File: src/rtl/trig_pkg.sv
// Shared types and default timing constants for the button trigger conditioner (50 MHz clk).
package trig_pkg;

  typedef enum logic [1:0] {
    IDLE     = 2'd0,
    STRETCH  = 2'd1,
    WAIT_REL = 2'd2
  } trig_state_t;

  localparam int DEF_DEBOUNCE_CYCLES = 1_000_000;    // 20 ms
  localparam int DEF_STRETCH_CYCLES  = 20_000_000;   // > 2^24 so div[23] always sees it
  localparam int DEF_LONG_CYCLES     = 100_000_000;  // 2 s
  localparam int DEF_CNT_W           = 8;

endpackage

File: src/rtl/btn_debouncer.sv
// Level debouncer: dout follows din_s only after din_s has differed for DEBOUNCE_CYCLES clocks.
module btn_debouncer
  import trig_pkg::*;
#(
  parameter int DEBOUNCE_CYCLES = DEF_DEBOUNCE_CYCLES
) (
  input  logic clk,
  input  logic reset,
  input  logic din_s,
  output logic dout
);

  localparam int            CW       = $clog2(DEBOUNCE_CYCLES + 1);
  localparam logic [CW-1:0] CNT_LAST = CW'(DEBOUNCE_CYCLES - 1);

  logic [CW-1:0] cnt;

  // Any return to the accepted level clears the count, so glitches restart the window.
  always_ff @(posedge clk or posedge reset) begin
    if (reset) begin
      cnt  <= '0;
      dout <= 1'b0;
    end else if (din_s == dout) begin
      cnt <= '0;
    end else if (cnt == CNT_LAST) begin
      dout <= din_s;
      cnt  <= '0;
    end else begin
      cnt <= cnt + 1'b1;
    end
  end

endmodule

File: src/rtl/trigger_conditioner.sv
// Button -> sync -> debounce -> edge detect -> pulse stretcher, plus saturating press counter.
// Define LONG_PRESS_EN to build the long-press detector; otherwise long_pulse is tied low.
module trigger_conditioner
  import trig_pkg::*;
#(
  parameter int DEBOUNCE_CYCLES = DEF_DEBOUNCE_CYCLES,
  parameter int STRETCH_CYCLES  = DEF_STRETCH_CYCLES,
  parameter int LONG_CYCLES     = DEF_LONG_CYCLES,
  parameter int CNT_W           = DEF_CNT_W
) (
  input  logic             clk,
  input  logic             reset,
  input  logic             btn_raw,
  output logic             pressed,
  output logic             press_pulse,
  output logic             trigger,
  output logic             busy,
  output logic [CNT_W-1:0] press_count,
  output logic             long_pulse
);

  localparam int            SW           = $clog2(STRETCH_CYCLES + 1);
  localparam logic [SW-1:0] STRETCH_LAST = SW'(STRETCH_CYCLES - 1);

  if (DEBOUNCE_CYCLES < 1 || STRETCH_CYCLES < 1 || LONG_CYCLES < 1 || CNT_W < 1) begin : g_param_check
    $error("trigger_conditioner: cycle parameters and CNT_W must be >= 1");
  end

  logic          sync1, btn_s;
  logic          pressed_q;
  trig_state_t   state;
  logic [SW-1:0] scnt;

  always_ff @(posedge clk or posedge reset) begin
    if (reset) begin
      sync1 <= 1'b0;
      btn_s <= 1'b0;
    end else begin
      sync1 <= btn_raw;
      btn_s <= sync1;
    end
  end

  btn_debouncer #(
    .DEBOUNCE_CYCLES(DEBOUNCE_CYCLES)
  ) u_debouncer (
    .clk  (clk),
    .reset(reset),
    .din_s(btn_s),
    .dout (pressed)
  );

  always_ff @(posedge clk or posedge reset) begin
    if (reset) begin
      pressed_q   <= 1'b0;
      press_pulse <= 1'b0;
      press_count <= '0;
    end else begin
      pressed_q   <= pressed;
      press_pulse <= pressed & ~pressed_q;
      if (press_pulse && press_count != '1)
        press_count <= press_count + 1'b1;
    end
  end

  // Only IDLE looks at press_pulse, so presses during STRETCH/WAIT_REL never retrigger.
  always_ff @(posedge clk or posedge reset) begin
    if (reset) begin
      state   <= IDLE;
      scnt    <= '0;
      trigger <= 1'b0;
      busy    <= 1'b0;
    end else begin
      case (state)
        IDLE: begin
          if (press_pulse) begin
            state   <= STRETCH;
            scnt    <= STRETCH_LAST;
            trigger <= 1'b1;
            busy    <= 1'b1;
          end
        end
        STRETCH: begin
          if (scnt == '0) begin
            trigger <= 1'b0;
            if (pressed) begin
              state <= WAIT_REL;
            end else begin
              state <= IDLE;
              busy  <= 1'b0;
            end
          end else begin
            scnt <= scnt - 1'b1;
          end
        end
        WAIT_REL: begin
          if (!pressed) begin
            state <= IDLE;
            busy  <= 1'b0;
          end
        end
        default: begin
          state   <= IDLE;
          trigger <= 1'b0;
          busy    <= 1'b0;
        end
      endcase
    end
  end

`ifdef LONG_PRESS_EN
  localparam int            HW        = $clog2(LONG_CYCLES + 1);
  localparam logic [HW-1:0] HOLD_LAST = HW'(LONG_CYCLES - 1);
  localparam logic [HW-1:0] HOLD_DONE = HW'(LONG_CYCLES);

  logic [HW-1:0] hold_cnt;

  // Counter parks at LONG_CYCLES after firing, giving one long_pulse per press.
  always_ff @(posedge clk or posedge reset) begin
    if (reset) begin
      hold_cnt   <= '0;
      long_pulse <= 1'b0;
    end else if (!pressed) begin
      hold_cnt   <= '0;
      long_pulse <= 1'b0;
    end else begin
      long_pulse <= (hold_cnt == HOLD_LAST);
      if (hold_cnt != HOLD_DONE)
        hold_cnt <= hold_cnt + 1'b1;
    end
  end
`else
  assign long_pulse = 1'b0;
`endif

endmodule

File: config.mk
export PLATFORM = ihp-sg13g2
export DESIGN_NAME = trigger_conditioner
export DESIGN_NICKNAME = d
export VERILOG_FILES = /design/src/rtl/trig_pkg.sv /design/src/rtl/btn_debouncer.sv /design/src/rtl/trigger_conditioner.sv
export SDC_FILE = /design/constraint.sdc
export NUM_CORES = 1
export LEC_CHECK = 0
export ABC_AREA = 0
export BUFFER_PORTS_ARGS = -buffer_cell sg13g2_buf_2
export CAP_MARGIN = 20
export CORE_MARGIN = 22
export CORE_UTILIZATION = 45
export DETAILED_ROUTE_END_ITERATION = 7
export GPL_TIMING_DRIVEN = 0
export PLACE_DENSITY = 0.74
export SYNTH_ARGS = -nofsm -noshare
export SYNTH_HDL_FRONTEND = slang
export SYNTH_SLANG_ARGS = --single-unit
File: constraint.sdc
create_clock -name clk -period 4.6 [get_ports clk]
set_input_delay 0.92 -clock clk [delete_from_list [all_inputs] [get_ports clk]]
set_output_delay 0.92 -clock clk [all_outputs]
set_load 0.1 [all_outputs]
File: ihp-sg13g2_excerpts/config.mk
# From ihp-sg13g2/config.mk (excerpt)
# A value set with ?= is a default, which the design's own settings replace.
export DONT_USE_CELLS += \
sg13g2_lgcp_1 \
sg13g2_sighold \
sg13g2_slgcp_1 \
sg13g2_dfrbp_2
export IO_PLACER_V ?= Metal2
export IO_PLACER_H ?= Metal3
export CORE_MARGIN ?= 17.5
export PLACE_DENSITY ?= 0.65
export MIN_ROUTING_LAYER    ?= Metal2
export MAX_ROUTING_LAYER    ?= Metal5
File: ihp-sg13g2_excerpts/tech.lef
# From ihp-sg13g2/lef/sg13g2_tech.lef (excerpt)
LAYER Metal2
  TYPE ROUTING ;
  DIRECTION VERTICAL ;
  PITCH 0.48 ;
  WIDTH 0.20 ;
END Metal2
LAYER Metal3
  TYPE ROUTING ;
  DIRECTION HORIZONTAL ;
  PITCH 0.42 ;
  WIDTH 0.20 ;
END Metal3
LAYER Metal4
  TYPE ROUTING ;
  DIRECTION VERTICAL ;
  PITCH 0.48 ;
  WIDTH 0.20 ;
END Metal4
LAYER Metal5
  TYPE ROUTING ;
  DIRECTION HORIZONTAL ;
  PITCH 0.42 ;
  WIDTH 0.20 ;
END Metal5
# From ihp-sg13g2/lef/sg13g2_stdcell.lef (excerpt)
SITE CoreSite
  CLASS CORE ;
  SIZE 0.48 BY 3.78 ;
END CoreSite
File: ihp-sg13g2_excerpts/setRC.tcl
# From ihp-sg13g2/setRC.tcl (excerpt)
# Resistance in kohm and capacitance in pF, per um of wire. Final timing uses extracted values instead.
set_layer_rc -layer Metal2 -resistance 2.53519E-03 -capacitance 1.69121E-04
set_layer_rc -layer Metal3 -resistance 1.54329E-03 -capacitance 1.82832E-04
set_layer_rc -layer Metal4 -resistance 6.31424E-04 -capacitance 1.66454E-04
set_layer_rc -layer Metal5 -resistance 6.84051E-04 -capacitance 8.57431E-05
set_wire_rc -signal -resistance 2.07259E-03 -capacitance 1.73072E-04
set_wire_rc -clock -resistance 2.48603E-03 -capacitance 1.44812E-04
File: ihp-sg13g2_excerpts/cells.lib
/* An excerpt, not the whole library; the values are those that the flow read. Cells: for some kinds
   of gate, the type with the most instances after synthesis of run 1. Some cells of the worst setup
   path after layout of run 1 are included. Some of that path's arcs have their delay table, in
   full. Other cells, attributes and tables are omitted. */
/* ihp-sg13g2/lib/sg13g2_stdcell_typ_1p20V_25C.lib */
library (sg13g2_stdcell_typ_1p20V_25C) {
  delay_model : table_lookup;
  capacitive_load_unit (1,pf);
  leakage_power_unit : "1pW";
  time_unit : "1ns";
  voltage_unit : "1V";
  nom_temperature : 25;
  nom_voltage : 1.2;
  operating_conditions (sg13g2_stdcell_typ_1p20V_25C) {
    process : 1;
    temperature : 25;
    voltage : 1.2;
  }
  lu_table_template (TIMING_DELAY_7x7ds1) {
    variable_1 : input_net_transition;
    variable_2 : total_output_net_capacitance;
  }
  cell (sg13g2_buf_2) {
    area : 9.072;
    pin (X) {
      direction : "output";
      function : "A";
      timing () {
        related_pin : "A";
        timing_sense : positive_unate;
        timing_type : combinational;
        cell_rise (TIMING_DELAY_7x7ds1) {
          index_1 ("0.0186, 0.0966, 0.174, 0.3294, 0.6408, 1.263, 2.5074");
          index_2 ("0.001, 0.0468, 0.078, 0.1296, 0.216, 0.36, 0.6");
          values ( \
            "0.0560683, 0.126202, 0.169967, 0.241918, 0.362315, 0.562233, 0.895548", \
            "0.0935084, 0.164723, 0.20844, 0.280341, 0.400506, 0.601202, 0.934418", \
            "0.117733, 0.190429, 0.234213, 0.306203, 0.42641, 0.626761, 0.960431", \
            "0.152792, 0.229717, 0.272788, 0.344359, 0.46425, 0.664215, 0.997503", \
            "0.200937, 0.287749, 0.330368, 0.401223, 0.520785, 0.719891, 1.05289", \
            "0.26609, 0.368462, 0.411913, 0.48229, 0.601108, 0.800279, 1.13212", \
            "0.354724, 0.48041, 0.528316, 0.600564, 0.719995, 0.917843, 1.24889" \
          );
        }
      }
    }
    pin (A) {
      direction : "input";
      capacitance : 0.00261926;
      rise_capacitance : 0.002663;
      fall_capacitance : 0.00257552;
    }
  }
  cell (sg13g2_dfrbpq_1) {
    area : 48.9888;
    cell_leakage_power : 510.516;
    pin (Q) {
      direction : "output";
      function : "IQ";
      timing () {
        related_pin : "CLK";
        timing_sense : non_unate;
        timing_type : rising_edge;
        cell_rise (TIMING_DELAY_7x7ds1) {
          index_1 ("0.0186, 0.0966, 0.174, 0.3294, 0.6408, 1.263, 2.5074");
          index_2 ("0.001, 0.0234, 0.039, 0.0648, 0.108, 0.18, 0.3");
          values ( \
            "0.156312, 0.221556, 0.264872, 0.336742, 0.456284, 0.655461, 0.98727", \
            "0.193883, 0.259702, 0.303134, 0.374646, 0.494267, 0.693571, 1.02603", \
            "0.219552, 0.28525, 0.328671, 0.400172, 0.519756, 0.718981, 1.05283", \
            "0.258003, 0.323679, 0.367198, 0.438686, 0.558207, 0.75734, 1.0894", \
            "0.313349, 0.378983, 0.422406, 0.494019, 0.613563, 0.812697, 1.14462", \
            "0.389671, 0.455303, 0.498808, 0.570266, 0.689911, 0.889149, 1.22102", \
            "0.492522, 0.55849, 0.601935, 0.673454, 0.793027, 0.992345, 1.32417" \
          );
        }
      }
    }
    pin (CLK) {
      direction : "input";
      capacitance : 0.00276968;
      rise_capacitance : 0.00296935;
      fall_capacitance : 0.00253673;
    }
    pin (D) {
      direction : "input";
      capacitance : 0.00141962;
      rise_capacitance : 0.00140953;
      fall_capacitance : 0.00142972;
    }
    pin (RESET_B) {
      direction : "input";
      capacitance : 0.00508666;
      rise_capacitance : 0.00509659;
      fall_capacitance : 0.00507838;
    }
    ff (IQ,IQN) {
      clear : "RESET_B'";
      clocked_on : "CLK";
      next_state : "D";
    }
  }
  cell (sg13g2_nor2_1) {
    area : 7.2576;
    cell_leakage_power : 82.9235;
    pin (Y) {
      direction : "output";
      function : "!(A+B)";
    }
    pin (A) {
      direction : "input";
      capacitance : 0.00304068;
      rise_capacitance : 0.00301218;
      fall_capacitance : 0.00306918;
    }
    pin (B) {
      direction : "input";
      capacitance : 0.00291906;
      rise_capacitance : 0.00299277;
      fall_capacitance : 0.00284534;
    }
  }
  cell (sg13g2_o21ai_1) {
    area : 9.072;
    cell_leakage_power : 126.64;
    pin (Y) {
      direction : "output";
      function : "!((A1+A2)*B1)";
    }
    pin (A1) {
      direction : "input";
      capacitance : 0.00337155;
      rise_capacitance : 0.00346418;
      fall_capacitance : 0.00327892;
    }
    pin (A2) {
      direction : "input";
      capacitance : 0.0033406;
      rise_capacitance : 0.00352754;
      fall_capacitance : 0.00315366;
    }
    pin (B1) {
      direction : "input";
      capacitance : 0.00320963;
      rise_capacitance : 0.00329962;
      fall_capacitance : 0.00311964;
    }
  }
}
======== Yosys cells after proc, flatten, opt, wreduce, memory -nomap -nowiden ========
Index checks and enable logic that the tools add are counted.
storage, ports and cells
  bits in registers ....................... 62
  latch bits .............................. 0
  memory bits (writable) .................. 0
  memory bits (read-only) ................. 0
  logic and storage cells ................. 52
  memories ................................ 0
operators by class
  add/subtract/negate cells ............... 3
  $mul .................................... 0
  divide/modulo/power cells ............... 0
  $lt $le $gt $ge ......................... 0
  equal/unequal tests ..................... 9
  shift-type cells ........................ 0
  mux-type cells .......................... 16
  bitwise gates (word level) .............. 4
  reductions and logical operators ........ 9
operators by type and width
  operator                 count
  $mux W25                 2
  $pmux W25 S2             1
  $mux W20                 2
  $logic_not A25 Y1        1
  $sub A25 B1 Y25 const B  1
  $add A20 B1 Y20 const B  1
  $eq A20 B20 Y1 const B   1
  $reduce_and A3 Y1        3
  $add A8 B1 Y8 const B    1
  $mux W2                  4
  $ne A2 B2 Y1 const B     4
  $ne A8 B8 Y1 const B     1
  $pmux W1 S3              2
  $pmux W2 S3              1
  $mux W1                  4
  $reduce_and A2 Y1        2
  $not A1 Y1               3
  $eq A2 B1 Y1 const B     1
  $eq A2 B2 Y1 const B     1
  $logic_not A2 Y1         1
  $reduce_bool A2 Y1       1
  $and A1 B1 Y1            1
  $eq A1 B1 Y1             1
  $logic_and A1 B1 Y1      1

======== Logic depth before layout (Yosys ltp) ========
Gate-level depths: netlist of run 1.
  depth in word-level cells ............... 3
  gate-level depth with buffers ........... 7

======== By module ========
A second synthesis of run 1 with hierarchy kept.
unflattened totals
  cells, all modules ...................... 335
  area, all modules ....................... 5749.8 µm²
by module, submodules not included
  module               instances  cells each  area each (µm²)  seq. area each (µm²)
  trigger_conditioner  1          219         3737.6           2008.5
  btn_debouncer        1          116         2012.2           1028.8

======== Least setup slack after synthesis of run 1 ========
Ideal clock, no wire load.
  path kind ............................... register to register
  start point ............................. register press_pulse
  end point ............................... register scnt[1]
  data arrival time ....................... 1.270 ns
  data required time ...................... 4.461 ns
  slack ................................... 3.191 ns
  cell stages (with the launch flop) ...... 6
  buffers on the path ..................... 1
  clock period less this slack ............ 1.409 ns
  cell sequence ........................... dfrbpq_1 > inv_1 > nor3_1 > nor2_2 > buf_8 > a221oi_1
between the ends
  word-level cells in the longest chain between the ends .. 2
RTL lines
  what                         line                       text
  start: declaration           trigger_conditioner.sv:15  output logic press_pulse,
  start signal: assignment     trigger_conditioner.sv:60  press_pulse <= pressed & ~pressed_q;
  $ne A2 B2 Y1 (no line)       --
  $reduce_and A3 Y1 (no line)  --
  end signal: assignment       trigger_conditioner.sv:93  scnt <= scnt - 1'b1;
  end: declaration             trigger_conditioner.sv:32  logic [SW-1:0] scnt;
Every way passes these cells.
A chain may end at the register's enable or synchronous reset.

======== Worst setup path in the final report of run 1 ========
  start point ............................. register press_count[0]
  end point ............................... output port press_count[0]
RTL lines
  what                      line                       text
  start: declaration        trigger_conditioner.sv:18  output logic [CNT_W-1:0] press_count,
  start signal: assignment  trigger_conditioner.sv:62  press_count <= press_count + 1'b1;
No word-level cell between the ends.

======== Use of the excerpt's cells after synthesis of run 1 ========
instances and area
  library cell      count  area of all instances (µm²)
  dfrbpq_1          62     3037.3
  nor2_1            35     254.0
  o21ai_1           26     235.9
  buf_2             1      9.1
  other types (31)  187    1954.0
  total             311    5490.2

======== Cell delays on the worst setup path of the routed design of run 1 ========
With extracted wires. A load is pins plus wire; the timer also models wire resistance, so a delay can differ from the table's value at that load.
launch
  path kind ............................... register to output
  launch clock arrival .................... 0.3271 ns
arcs
  library cell  timing arc  edges       input wire delay (ns)  input slew (ns)  fanout  load capacitance (pF)  cell delay (ns)
  dfrbpq_1      CLK->Q      rise->rise  0.0000                 0.0302           5       0.0246                 0.2304
  buf_2         A->X        rise->rise  0.0002                 0.1056           1       0.1030                 0.2448
end of the path
  data arrival time ....................... 0.8045 ns
  data required time ...................... 3.6800 ns
  slack ................................... 2.8755 ns

==> key figures, run 1 <==
Run status
  – Status: complete, but fails checks
  – Violations in the final reports: max-fanout violations

Die
  – Starting density of the core: ~46%
  – Die X-Extent: 154 µm
  – Floorplan die area: between 20,000 and 25,000 µm²
  – DIE HEIGHT: 154 µm
  – Number of primary I/O pins: 16
  – Inserted tap cell count: 0
  – Standard cell core area: 12,000 µm²
  – Rows: 29

Critical path
  – Slowest cell delay on critical path: 0.24 ns
  – Setup slack on the worst flop-to-flop path: 2.90 ns
  – Cell-by-cell listing of the critical path: buf_2
  – Crit path buf inv count: 1
  – Crit Path Max Fanout: 5
  – Startpoint of the lowest-slack register-to-register path: scnt[0]
  – Slowest stage cell on the critical path: buf_2
  – Worst setup path class: reg -> out
  – Critical path data required time: 3.68 ns
  – Worst path arrival time: ~0.80 ns
  – Cell family with most CP delay: buffers and inverters
  – Critical Path Start Type: flip-flop
  – Endpoint kind of the worst setup timing path: output port
  – Timing startpoint of the critical path: press_count[0]

STA
  – Relative slew slack: 80.4%
  – Setup Total Neg Slack: 0 ns
  – Final Skew: 0.00353 ns
  – Setup-failing EPs final: 0
  – Max Slew Vio Count: 0
  – RSZ-0062 raised after global routing: no
  – Maximum frequency from static timing analysis: 0.580 GHz
  – Final worst path period need: 1.72 ns
  – Max-fanout violation count: 1
  – Setup WS post-layout: 2.88 ns
  – Hold violation count in the final report: 0
  – Share of the clock period used by the worst path after layout: 37.5%
  – Tightest Pin Transition: about 0.49 ns

Global route
  – GR Layer Usage Metal4: 0.0973%
  – Total GRT Usage: 5.26%
  – Antenna violations before repair: 0
  – Most used routing layer in global routing: Metal2
  – Overflow left after global routing: 0
  – Pin count of the biggest net entering global routing: 17
  – Global-route wire length before repair: ~14 mm
  – Metal2 capacity usage during global routing: 13.6%
  – Vias in the first global route: about 2,400
  – Metal3 track utilization from global routing: 7.98%

Pwr
  – Leakage power summed over all cells: ~410 nW
  – Cell area power density: roughly 190 nW/µm²
  – Post-layout power: 1.16 mW
  – IR Drop Worst-Case VDD: 1710 µV

Synth
  – Post-synthesis register bit count: between 60 and 70
  – Sequential share of the synthesized area: between 50% and 60%
  – Gate count after technology mapping: 311
  – Number of warnings printed during yosys synthesis: 1
  – Avg Inst Size Synth: 17.7 µm²
  – Net count of the mapped netlist: 314
  – Yosys cell types: 35
  – Synth Flop Type: dfrbpq_1
  – Cell area after technology mapping: around 5500 µm²

Place
  – Worst setup timing slack at the placement stage: 2.79 ns
  – RD Place Congestion: 0.473
  – Inst Count DP: 343
  – Number of buffers inserted by port buffering: 14
  – Post-detail-place hpwl: 6.28 mm

Drt
  – Metal3 wire length: 3.43 mm
  – Via-per-instance ratio: 6.49
  – Vias: 2,351
  – Detailed router's first-iteration violation count: 150
  – DRC errors left: 0
  – Routed WL: ~8.5 mm
  – Routed Metal2 length: 4.74 mm
  – Average wire per cell in the routed design: between 20 and 25 µm
  – Routed Metal4 length: 298 µm
  – Residual antenna-violating net count after detailed routing: 0
  – Number of iterations in the first detailed-routing pass: 4

Clocking
  – Clock H-tree levels: 4
  – Number of sinks on the clock net: 62
  – TritonCTS clock tree: built
  – Clock slew seen by the registers of the worst setup and hold paths: 0.03 ns
  – Buffer cell driving the clock tree root: buf_4
  – Hold Buf Count CTS: 0
  – Number of buffers added for setup after CTS: 0
  – Number of CTS-inserted buffers: 17
  – CTS Buffer Depth: 2
  – Post-cts gate resize count: 0
  – Worst skew pair latency: 0.33 ns

Flow run
  – Max-cap violation count: 0

Layout
  – Net count reported at finish: approximately 370
  – Layout overhead on the synthesized area: 12.0%
  – FF/Latch Area: 3040 µm²
  – Number of fill cells in the layout: 661
  – Ant diodes: 0
  – Area of the multi-input gates: 2240 µm²
  – Post-Layout Cell Count: 362
  – Share of cells above drive strength 1: 11.0%

Min path
  – Hold/Removal Path Class: reg -> reg
  – Min-delay src: sync1
synthesized netlist by cell type, drive strengths merged, types with 9 or more instances:
library cell,number,area share (%)
inv,19,1.9
nand2,16,2.1
buf,10,1.8
nand4,9,1.8
nand3,16,2.6
a21o,11,2.5
dfrbpq,62,55
nor3,21,3.6
nor2,36,4.8
o21ai,26,4.3
xnor2,16,4.2
xor2,9,2.4
final timing paths:
kind | end | cells past startpoint
max in group asynchronous | state[0] | 5
hold / removal | btn_s | 0
hold reg to reg | btn_s | 0
setup reg to reg | scnt[8] | 9
setup / recovery | press_count[0] | 1
min in group asynchronous | u_debouncer.cnt[14] | 3
per-stage QoR:
stage          util [%]  hold WS (ns)  cell area (µm²)
3_3_place_gp       46.6         0.184             5620
5_1_grt            51.0         0.202             6150
4_1_cts            51.0         0.195             6150
2_1_floorplan         -         0.184             5490
6_report           51.0         0.194             6150
3_5_place_dp       47.7         0.186             5750
layer usage:
| metal | vias to the layer above | part of all wire, % |
|---|---|---|
| Metal5 | - | 0 |
| Metal4 | 0 | 3.5 |
| Metal3 | 60 | 41 |
| Metal2 | 1050 | 56 |
| Metal1 | 1241 | - |
final cells by class:
class,instances,share of cell area (%)
Sequential cell,62,49.4
Multi-Input combinational cell,219,36.5
Clock buffer,17,6.37
Timing Repair Buffer,32,4.19
Inverter,19,1.71
Buffer,10,1.59
Clock inverter,2,0.177
Tie cell,1,0.118
state kept, by name, indices dropped and copies added, names as in the netlist:
| register | count |
|---|---|
| scnt | 25 |
| u_debouncer.cnt | 20 |
| press_count | 8 |
| state | 2 |
| btn_s | 1 |
| busy | 1 |
| press_pulse | 1 |
| pressed_q | 1 |
| sync1 | 1 |
| trigger | 1 |
| u_debouncer.dout | 1 |
layout by cell type (no fill, tap or decap), types with 7 or more instances in the layout:
| master | instances |
|---|---|
| a21o_1 | 11 |
| a21oi_1 | 7 |
| buf_1 | 25 |
| buf_2 | 15 |
| buf_8 | 17 |
| dfrbpq_1 | 62 |
| inv_1 | 20 |
| nand2_1 | 16 |
| nand3_1 | 16 |
| nand4_1 | 9 |
| nor2_1 | 35 |
| nor3_1 | 20 |
| nor4_1 | 7 |
| o21ai_1 | 26 |
| xnor2_1 | 16 |
| xor2_1 | 9 |
kinds of logic (layout without fill, tap and decap cells):
kind of cell	count (synthesis)	in the layout	share of synthesized area [%]
muxes	2	2	0.661
DFF	62	62	55.3
buffers and inverters	29	80	3.70
AOI/OAI and AO/OA	55	55	10.6
xor gates and xnor gates	25	25	6.61
other	1	1	0.132
and+or+nand+nor	137	137	22.9
where the power goes:
group | switching, mW | total, mW | internal, mW
clock network | 0.147 | 0.410 | 0.263
registers | 0.00188 | 0.733 | 0.731
logic | 0.0114 | 0.0152 | 0.00372
(Power assumes the default switching activity.)
==> run 2, diff against run 1 <==
--- a/config.mk
+++ b/config.mk
@@ -12,7 +12,7 @@
 export CORE_UTILIZATION = 45
 export DETAILED_ROUTE_END_ITERATION = 7
 export GPL_TIMING_DRIVEN = 0
-export PLACE_DENSITY = 0.74
+export PLACE_DENSITY = 0.76
 export SYNTH_ARGS = -nofsm -noshare
 export SYNTH_HDL_FRONTEND = slang
 export SYNTH_SLANG_ARGS = --single-unit
==> constraint.sdc (replaced) <==
create_clock -name clk -period 1.4 [get_ports clk]
set_input_delay 0.28 -clock clk [delete_from_list [all_inputs] [get_ports clk]]
set_output_delay 0.28 -clock clk [all_outputs]
set_load 0.1 [all_outputs]
==> key figures, run 2 (synthesis gave the netlist of run 1 again) <==
Die
  – Standard cell core area: 12,000 µm² (unchanged)
  – Rows: 29 (unchanged)
  – Floorplan die area: 23,900 µm² (unchanged)
  – Number of primary I/O pins: 16 (unchanged)
  – Inserted tap cell count: 0 (unchanged)
  – Die X-Extent: 154 µm (unchanged)
  – Starting density of the core: 45.6% (unchanged)
  – DIE HEIGHT: 154 µm (unchanged)

Critical path
  – Startpoint of the lowest-slack register-to-register path: scnt[3] (was scnt[0])
  – Timing startpoint of the critical path: scnt[3] (was press_count[0])
  – Critical Path Start Type: flip-flop (unchanged)
  – Worst path arrival time: 1.56 ns (was 0.80 ns)
  – Worst setup path class: reg -> reg (was reg -> out)
  – Endpoint kind of the worst setup timing path: flip-flop (was output port)
  – Slowest stage cell on the critical path: dfrbpq_2 (was buf_2)
  – Critical path data required time: 1.61 ns (was 3.68 ns)
  – Slowest cell delay on critical path: 0.20 ns (was 0.24 ns)
  – Cell-by-cell listing of the critical path: nor4_2 > nand4_1 > buf_4 > buf_8 > o21ai_1 > buf_2 > buf_8 > o21ai_1 > a21o_1 (was buf_2)
  – Crit Path Max Fanout: 8 (was 5)

Pwr
  – Leakage power summed over all cells: 391 nW (was 406 nW)
  – Part of the total power dissipated in combinational logic: 1.3% (about the same)
  – Switching power as a share of total power: 14.1% (was 13.8%)
  – Cell area power density: 609 nW/µm² (was 188 nW/µm²)
  – Share of power burned in registers: 61.2% (was 63.3%)
  – Clock power frac: 37.5% (was 35.4%)
  – Total internal power: 3.38 mW (was 0.998 mW)
  – Net switching power: 0.556 mW (was 0.160 mW)
  – IR Drop Worst-Case VDD: 7750 µV (was 1710 µV)

Flow run
  – Max-cap violation count: 0 (unchanged)

Layout
  – Registers with the most flip-flops: scnt (25), u_debouncer.cnt (20), press_count (8) (unchanged)
  – Flip-flop count of the largest register, all copies and words added: 25 (unchanged)
  – Ant diodes: 0 (unchanged)
  – Area of the multi-input gates: 2290 µm² (was 2240 µm²)
  – Layout overhead on the synthesized area: 17.8% (was 12.0%)
  – Register name with the most flops: scnt (unchanged)
  – Net count reported at finish: 379 (was 365)
  – Post-Layout Cell Count: 389 (was 362)
  – Commonest non-fill, non-tap cells in the layout: dfrbpq_1, buf_1, nor2_1 (was dfrbpq_1, nor2_1, o21ai_1)
  – Most common cell after layout, fill and taps aside: dfrbpq_1 (unchanged)
  – FF/Latch Area: 3050 µm² (was 3040 µm²)
  – Number of fill cells in the layout: 633 (was 661)
  – Share of cells above drive strength 1: 15.7% (was 11.0%)

STA
  – Hold Slack: 0.0413 ns (was 0.194 ns)
  – Max Slew Vio Count: 0 (unchanged)
  – Relative slew slack: 89.2% (was 80.4%)
  – Final worst path period need: 1.35 ns
  – Maximum frequency from static timing analysis: 0.741 GHz
  – Hold violation count in the final report: 0 (unchanged)
  – Setup-failing EPs final: 0 (unchanged)
  – Tightest Pin Transition: 0.271 ns (was 0.492 ns)
  – Final Skew: 0.00531 ns (was 0.00353 ns)
  – RSZ-0062 raised after global routing: yes (was no)
  – Share of the clock period used by the worst path after layout: 96.3%
  – Max-fanout violation count: 1 (unchanged)

Clocking
  – Clock H-tree levels: 4 (unchanged)
  – Worst skew pair latency: 0.33 ns (about the same)
  – Number of sinks on the clock net: 62 (unchanged)
  – TritonCTS clock tree: built (unchanged)
  – CTS Buffer Depth: 2 (unchanged)
  – Clock slew seen by the registers of the worst setup and hold paths: 0.03 ns (about the same)
  – Number of CTS-inserted buffers: 17 (unchanged)
  – Buffer cell driving the clock tree root: buf_4 (unchanged)

Place
  – Post-detail-place hpwl: 6.16 mm (was 6.28 mm)
  – RD Place Congestion: 0.514 (was 0.473)
  – Number of buffers inserted by port buffering: 14 (unchanged)
  – Inst Count DP: 342 (was 343)

Drt
  – Vias: 2,438 (was 2,351)
  – Via-per-instance ratio: 6.27 (was 6.49)
  – Number of iterations in the first detailed-routing pass: 4 (unchanged)
  – Detailed router's first-iteration violation count: 172 (was 150)
  – Residual antenna-violating net count after detailed routing: 0 (unchanged)
  – Average wire per cell in the routed design: 22.9 µm (was 23.4 µm)
  – Routed WL: 8.92 mm (was 8.47 mm)
  – DRC errors left: 0 (unchanged)

Global route
  – Overflow left after global routing: 0 (unchanged)
  – Global-route wire length before repair: 14.7 mm (was 14.2 mm)
  – Antenna violations before repair: 0 (unchanged)
  – Vias in the first global route: 2,468 (was 2,352)
  – Pin count of the biggest net entering global routing: 17 (unchanged)
  – Total GRT Usage: 5.45% (was 5.26%)

Run status
  – Status: complete, but fails checks (unchanged)
  – Violations in the final reports: max-fanout violations (unchanged)

Min path
  – Hold/Removal Path Class: in -> reg (was reg -> reg)
  – Min-delay src: btn_raw (was sync1)
==> run 2: cell count changes in the layout (fill, tap and decap cells not counted), moves of 4 or more <==
cell / previous run / this run
dfrbpq_1: 62 / 55
nor3_1: 20 / 16
dfrbpq_2: 0 / 7
nor3_2: 1 / 5
buf_1: 25 / 45
buf_2: 15 / 19
==> run 2: final timing paths <==
| check | end | slack [ns] | depth (start not counted) |
|---|---|---|---|
| setup / recovery | scnt[8] | 0.05 | 9 |
| hold / removal | sync1 | 0.04 | 1 |
| setup reg to reg | scnt[8] | 0.05 | 9 |
| hold reg to reg | btn_s | 0.19 | 0 |
| max in group asynchronous | scnt[0] | 0.50 | 5 |
| min in group asynchronous | u_debouncer.cnt[4] | 0.53 | 4 |
==> run 2: metal layers <==
| metal | share of wire, % | wire, µm | global-route usage, % |
|---|---|---|---|
| Metal5 | 0 | 0 | 0 |
| Metal4 | 3.4 | 307 | 0 |
| Metal3 | 43 | 3880 | 8.46 |
| Metal2 | 53 | 4740 | 14.0 |
==> run 2: power by group through the flow <==
stage                     Sequential [mW]  Combinational (mW)  Clock (mW)
after global placement               2.43              0.0426           0
after floorplan                      2.43              0.0325           0
after global routing                 2.41              0.0576        1.58
final                                2.41              0.0513        1.48
after detailed placement             2.43              0.0524           0
after CTS                            2.41              0.0527        1.51
==> run 2: worst max-delay path: cells and delay by family, from the launching register on <==
kind	cells	cell delay (ns)
AO/OA/AOI/OAI	3	0.26
flip-flops	1	0.20
buffers and inverters	4	0.42
AND/OR/NAND/NOR	2	0.35
==> run 2: timing repair <==
action | CTS | global route
pin swaps | 4 | 7
setup buffers | 7 | 8
hold buffers | 0 | 0
gates resized for setup | 10 | 14
endpoints found under the setup margin | 16 | 18
==> run 2: area by class of cell <==
class | count | area share (%)
inverter | 19 | 1.65
tie | 1 | 0.112
clock buffer | 30 | 7.52
buffer | 10 | 1.51
multi-input combinational | 219 | 35.5
sequential | 62 | 47.2
clock inverter | 2 | 0.168
timing repair buffer | 46 | 6.42
==> run 2: metrics by stage <==
stage	total power, mW	TNS (ns)	area [µm²]	worst slack (ns)	utilization (%)
6_report	3.94	0	6470	0.0513	53.7
5_1_grt	4.05	-0.141	6470	-0.0290	53.7
4_1_cts	3.97	0	6330	0.0138	52.6
3_5_place_dp	2.49	-3.10	5740	-0.350	47.7
3_3_place_gp	2.48	-0.192	5620	-0.0381	46.6
2_1_floorplan	2.46	0	5490	0.136	-
==> run 3, diff against run 2 <==
--- a/config.mk
+++ b/config.mk
@@ -8,7 +8,6 @@
 export ABC_AREA = 0
 export BUFFER_PORTS_ARGS = -buffer_cell sg13g2_buf_2
 export CAP_MARGIN = 20
-export CORE_MARGIN = 22
 export CORE_UTILIZATION = 45
 export DETAILED_ROUTE_END_ITERATION = 7
 export GPL_TIMING_DRIVEN = 0
==> key figures, run 3 (synthesis gave the netlist of run 1 again) <==
Run status
  – Status: complete, but fails checks (unchanged)
  – Violations in the final reports: max-fanout violations (unchanged)

Critical path
  – Critical path data required time: 1.61 ns (about the same)
  – Endpoint kind of the worst setup timing path: flip-flop (unchanged)
  – Worst setup path class: reg -> reg (unchanged)
  – Crit Path Max Fanout: 5 (was 8)
  – Setup slack on the worst flop-to-flop path: 0.05 ns (about the same)
  – Worst path arrival time: 1.55 ns (was 1.56 ns)
  – Critical Path Start Type: flip-flop (unchanged)

Die
  – Die X-Extent: 145 µm (was 154 µm)
  – Starting density of the core: 47.2% (was 45.6%)
  – Number of primary I/O pins: 16 (unchanged)
  – Standard cell core area: 11,600 µm² (was 12,000 µm²)
  – Inserted tap cell count: 0 (unchanged)
  – Floorplan die area: 21,200 µm² (was 23,900 µm²)
  – Rows: 28 (was 29)
  – DIE HEIGHT: 145 µm (was 154 µm)

Clocking
  – Number of sinks on the clock net: 62 (unchanged)
  – Clock H-tree levels: 4 (unchanged)
  – Clock slew seen by the registers of the worst setup and hold paths: 0.03 ns (about the same)
  – Hold Buf Count CTS: 0 (unchanged)
  – TritonCTS clock tree: built (unchanged)
  – Number of CTS-inserted buffers: 17 (unchanged)
  – CTS Buffer Depth: 2 (unchanged)
  – Buffer cell driving the clock tree root: buf_4 (unchanged)
  – Worst skew pair latency: 0.33 ns (about the same)

Global route
  – Most used routing layer in global routing: Metal2 (unchanged)
  – Overflow left after global routing: 0 (unchanged)
  – Total GRT Usage: 6.35% (was 5.45%)
  – Vias in the first global route: 2,511 (was 2,468)
  – Global-route wire length before repair: 15.2 mm (was 14.7 mm)
  – GR Layer Usage Metal4: 0.109% (was 0%)
  – Antenna violations before repair: 0 (unchanged)
  – Pin count of the biggest net entering global routing: 17 (unchanged)
  – Metal2 capacity usage during global routing: 16.3% (was 14.0%)
  – Metal3 track utilization from global routing: 9.79% (was 8.46%)

Pwr
  – Leakage power summed over all cells: 362 nW (was 391 nW)
  – Post-layout power: 3.96 mW (was 3.94 mW)
  – IR Drop Worst-Case VDD: 13,600 µV (was 7750 µV)
  – Cell area power density: 617 nW/µm² (was 609 nW/µm²)

Place
  – Worst setup timing slack at the placement stage: -0.312 ns (was -0.350 ns)
  – Number of buffers inserted by port buffering: 14 (unchanged)
  – RD Place Congestion: 0.479 (was 0.514)
  – Inst Count DP: 342 (unchanged)
  – Post-detailed-placement cell area: 5740 µm² (unchanged)
  – Post-detail-place hpwl: 6.38 mm (was 6.16 mm)

Drt
  – Detailed router's first-iteration violation count: 158 (was 172)
  – DRC errors left: 0 (unchanged)
  – Via-per-instance ratio: 6.45 (was 6.27)
  – Residual antenna-violating net count after detailed routing: 0 (unchanged)
  – Metal3 wire length: 3.98 mm (was 3.88 mm)
  – Vias: 2,488 (was 2,438)
  – Routed WL: 9.20 mm (was 8.92 mm)
  – Routed Metal2 length: 5.01 mm (was 4.74 mm)
  – Average wire per cell in the routed design: 23.8 µm (was 22.9 µm)
  – Number of iterations in the first detailed-routing pass: 4 (unchanged)
  – Routed Metal4 length: 204 µm (was 307 µm)

STA
  – Final worst path period need: 1.35 ns (about the same)
  – Relative slew slack: 82.7% (was 89.2%)
  – RSZ-0062 raised after global routing: yes (unchanged)
  – Share of the clock period used by the worst path after layout: 96.1% (was 96.3%)
  – Setup WS post-layout: 0.0540 ns (was 0.0513 ns)
  – Maximum frequency from static timing analysis: 0.743 GHz (was 0.741 GHz)
  – Tightest Pin Transition: 0.434 ns (was 0.271 ns)
  – Max-fanout violation count: 1 (unchanged)
  – Setup-failing EPs final: 0 (unchanged)
  – Hold violation count in the final report: 0 (unchanged)
  – Max Slew Vio Count: 0 (unchanged)
  – Final Skew: 0.00346 ns (was 0.00531 ns)

Layout
  – Post-Route Utilization: 55.2% (was 53.7%)
  – FF/Latch Area: 3050 µm² (about the same)
  – Layout overhead on the synthesized area: 16.9% (was 17.8%)
  – Registers with the most flip-flops: scnt (25), u_debouncer.cnt (20), press_count (8) (unchanged)
  – Share of cells above drive strength 1: 14.8% (was 15.7%)
  – Most common cell after layout, fill and taps aside: dfrbpq_1 (unchanged)
  – Post-route cell area: 6420 µm² (was 6470 µm²)
  – Flip-flop count of the largest register, all copies and words added: 25 (unchanged)
  – Net count reported at finish: 376 (was 379)
  – Area of the multi-input gates: 2270 µm² (was 2290 µm²)
  – Post-Layout Cell Count: 386 (was 389)
  – Ant diodes: 0 (unchanged)
  – Register name with the most flops: scnt (unchanged)
  – Number of fill cells in the layout: 632 (was 633)
  – Commonest non-fill, non-tap cells in the layout: dfrbpq_1, buf_1, nor2_1 (unchanged)

Flow run
  – Max-cap violation count: 0 (unchanged)

Min path
  – Hold/Removal Path Class: in -> reg (unchanged)
[run 3: cell count changes in the layout (fill, tap and decap cells not counted)]
| cell | before | now |
|---|---|---|
| buf_1 | 45 | 42 |
| nor3_1 | 16 | 18 |
| nor3_2 | 5 | 3 |
| dfrbpq_1 | 55 | 56 |
| dfrbpq_2 | 7 | 6 |
| nor4_1 | 5 | 6 |
| nor4_2 | 3 | 2 |
[run 3: per-layer routing]
metal / part of all wire (%) / vias to the layer above
Metal5: 0 / -
Metal2: 55 / 1155
Metal4: 2.2 / 0
Metal3: 43 / 51
Metal1: - / 1282
[run 3: cell type report]
cell class                 count  share of cell area [%]
sequential                    62                    47.5
multi-input combinational    219                    35.3
clock buffer                  30                    7.57
timing repair buffer          43                    6.13
inverter                      19                    1.67
buffer                        10                    1.53
clock inverter                 2                   0.170
tie                            1                   0.113
[run 3: worst max-delay path: stages, from the launching register on]
cell and delay, ns:
dfrbpq_2 0.20, nor4_2 0.18, nand4_1 0.14, buf_4 0.11, buf_8 0.08, o21ai_1 0.14, buf_2 0.13, buf_1 0.09
a22oi_1 0.07, o21ai_1 0.08
[run 3: final timing paths]
kind | start | endpoint | cells past startpoint
min | btn_raw | sync1 | 1
min in group asynchronous | reset | press_pulse | 3
max in group asynchronous | reset | state[1] | 4
max reg2reg | scnt[2] | scnt[18] | 9
min reg2reg | sync1 | btn_s | 0
max | scnt[2] | scnt[18] | 9
[run 3: through the flow]
step | TNS (ns) | hold WS (ns)
finish | 0 | 0.0379
global route | -0.250 | 0.00729
CTS | 0 | 0.0276
detailed placement | -2.81 | 0.192
global placement | -0.0857 | 0.192
floorplan | 0 | 0.184
[run 3: where the power goes]
part,switching [mW],internal [mW]
clock network,0.528,0.968
registers,0.00624,2.40
logic,0.0403,0.0119
total,0.575,3.38
[run 3: repair_timing]
| item | in CTS | in global routing |
|---|---|---|
| resized for setup | 5 | 16 |
| pin swaps | 4 | 5 |
| setup buffers | 7 | 6 |
| setup endpoints to repair | 17 | 23 |
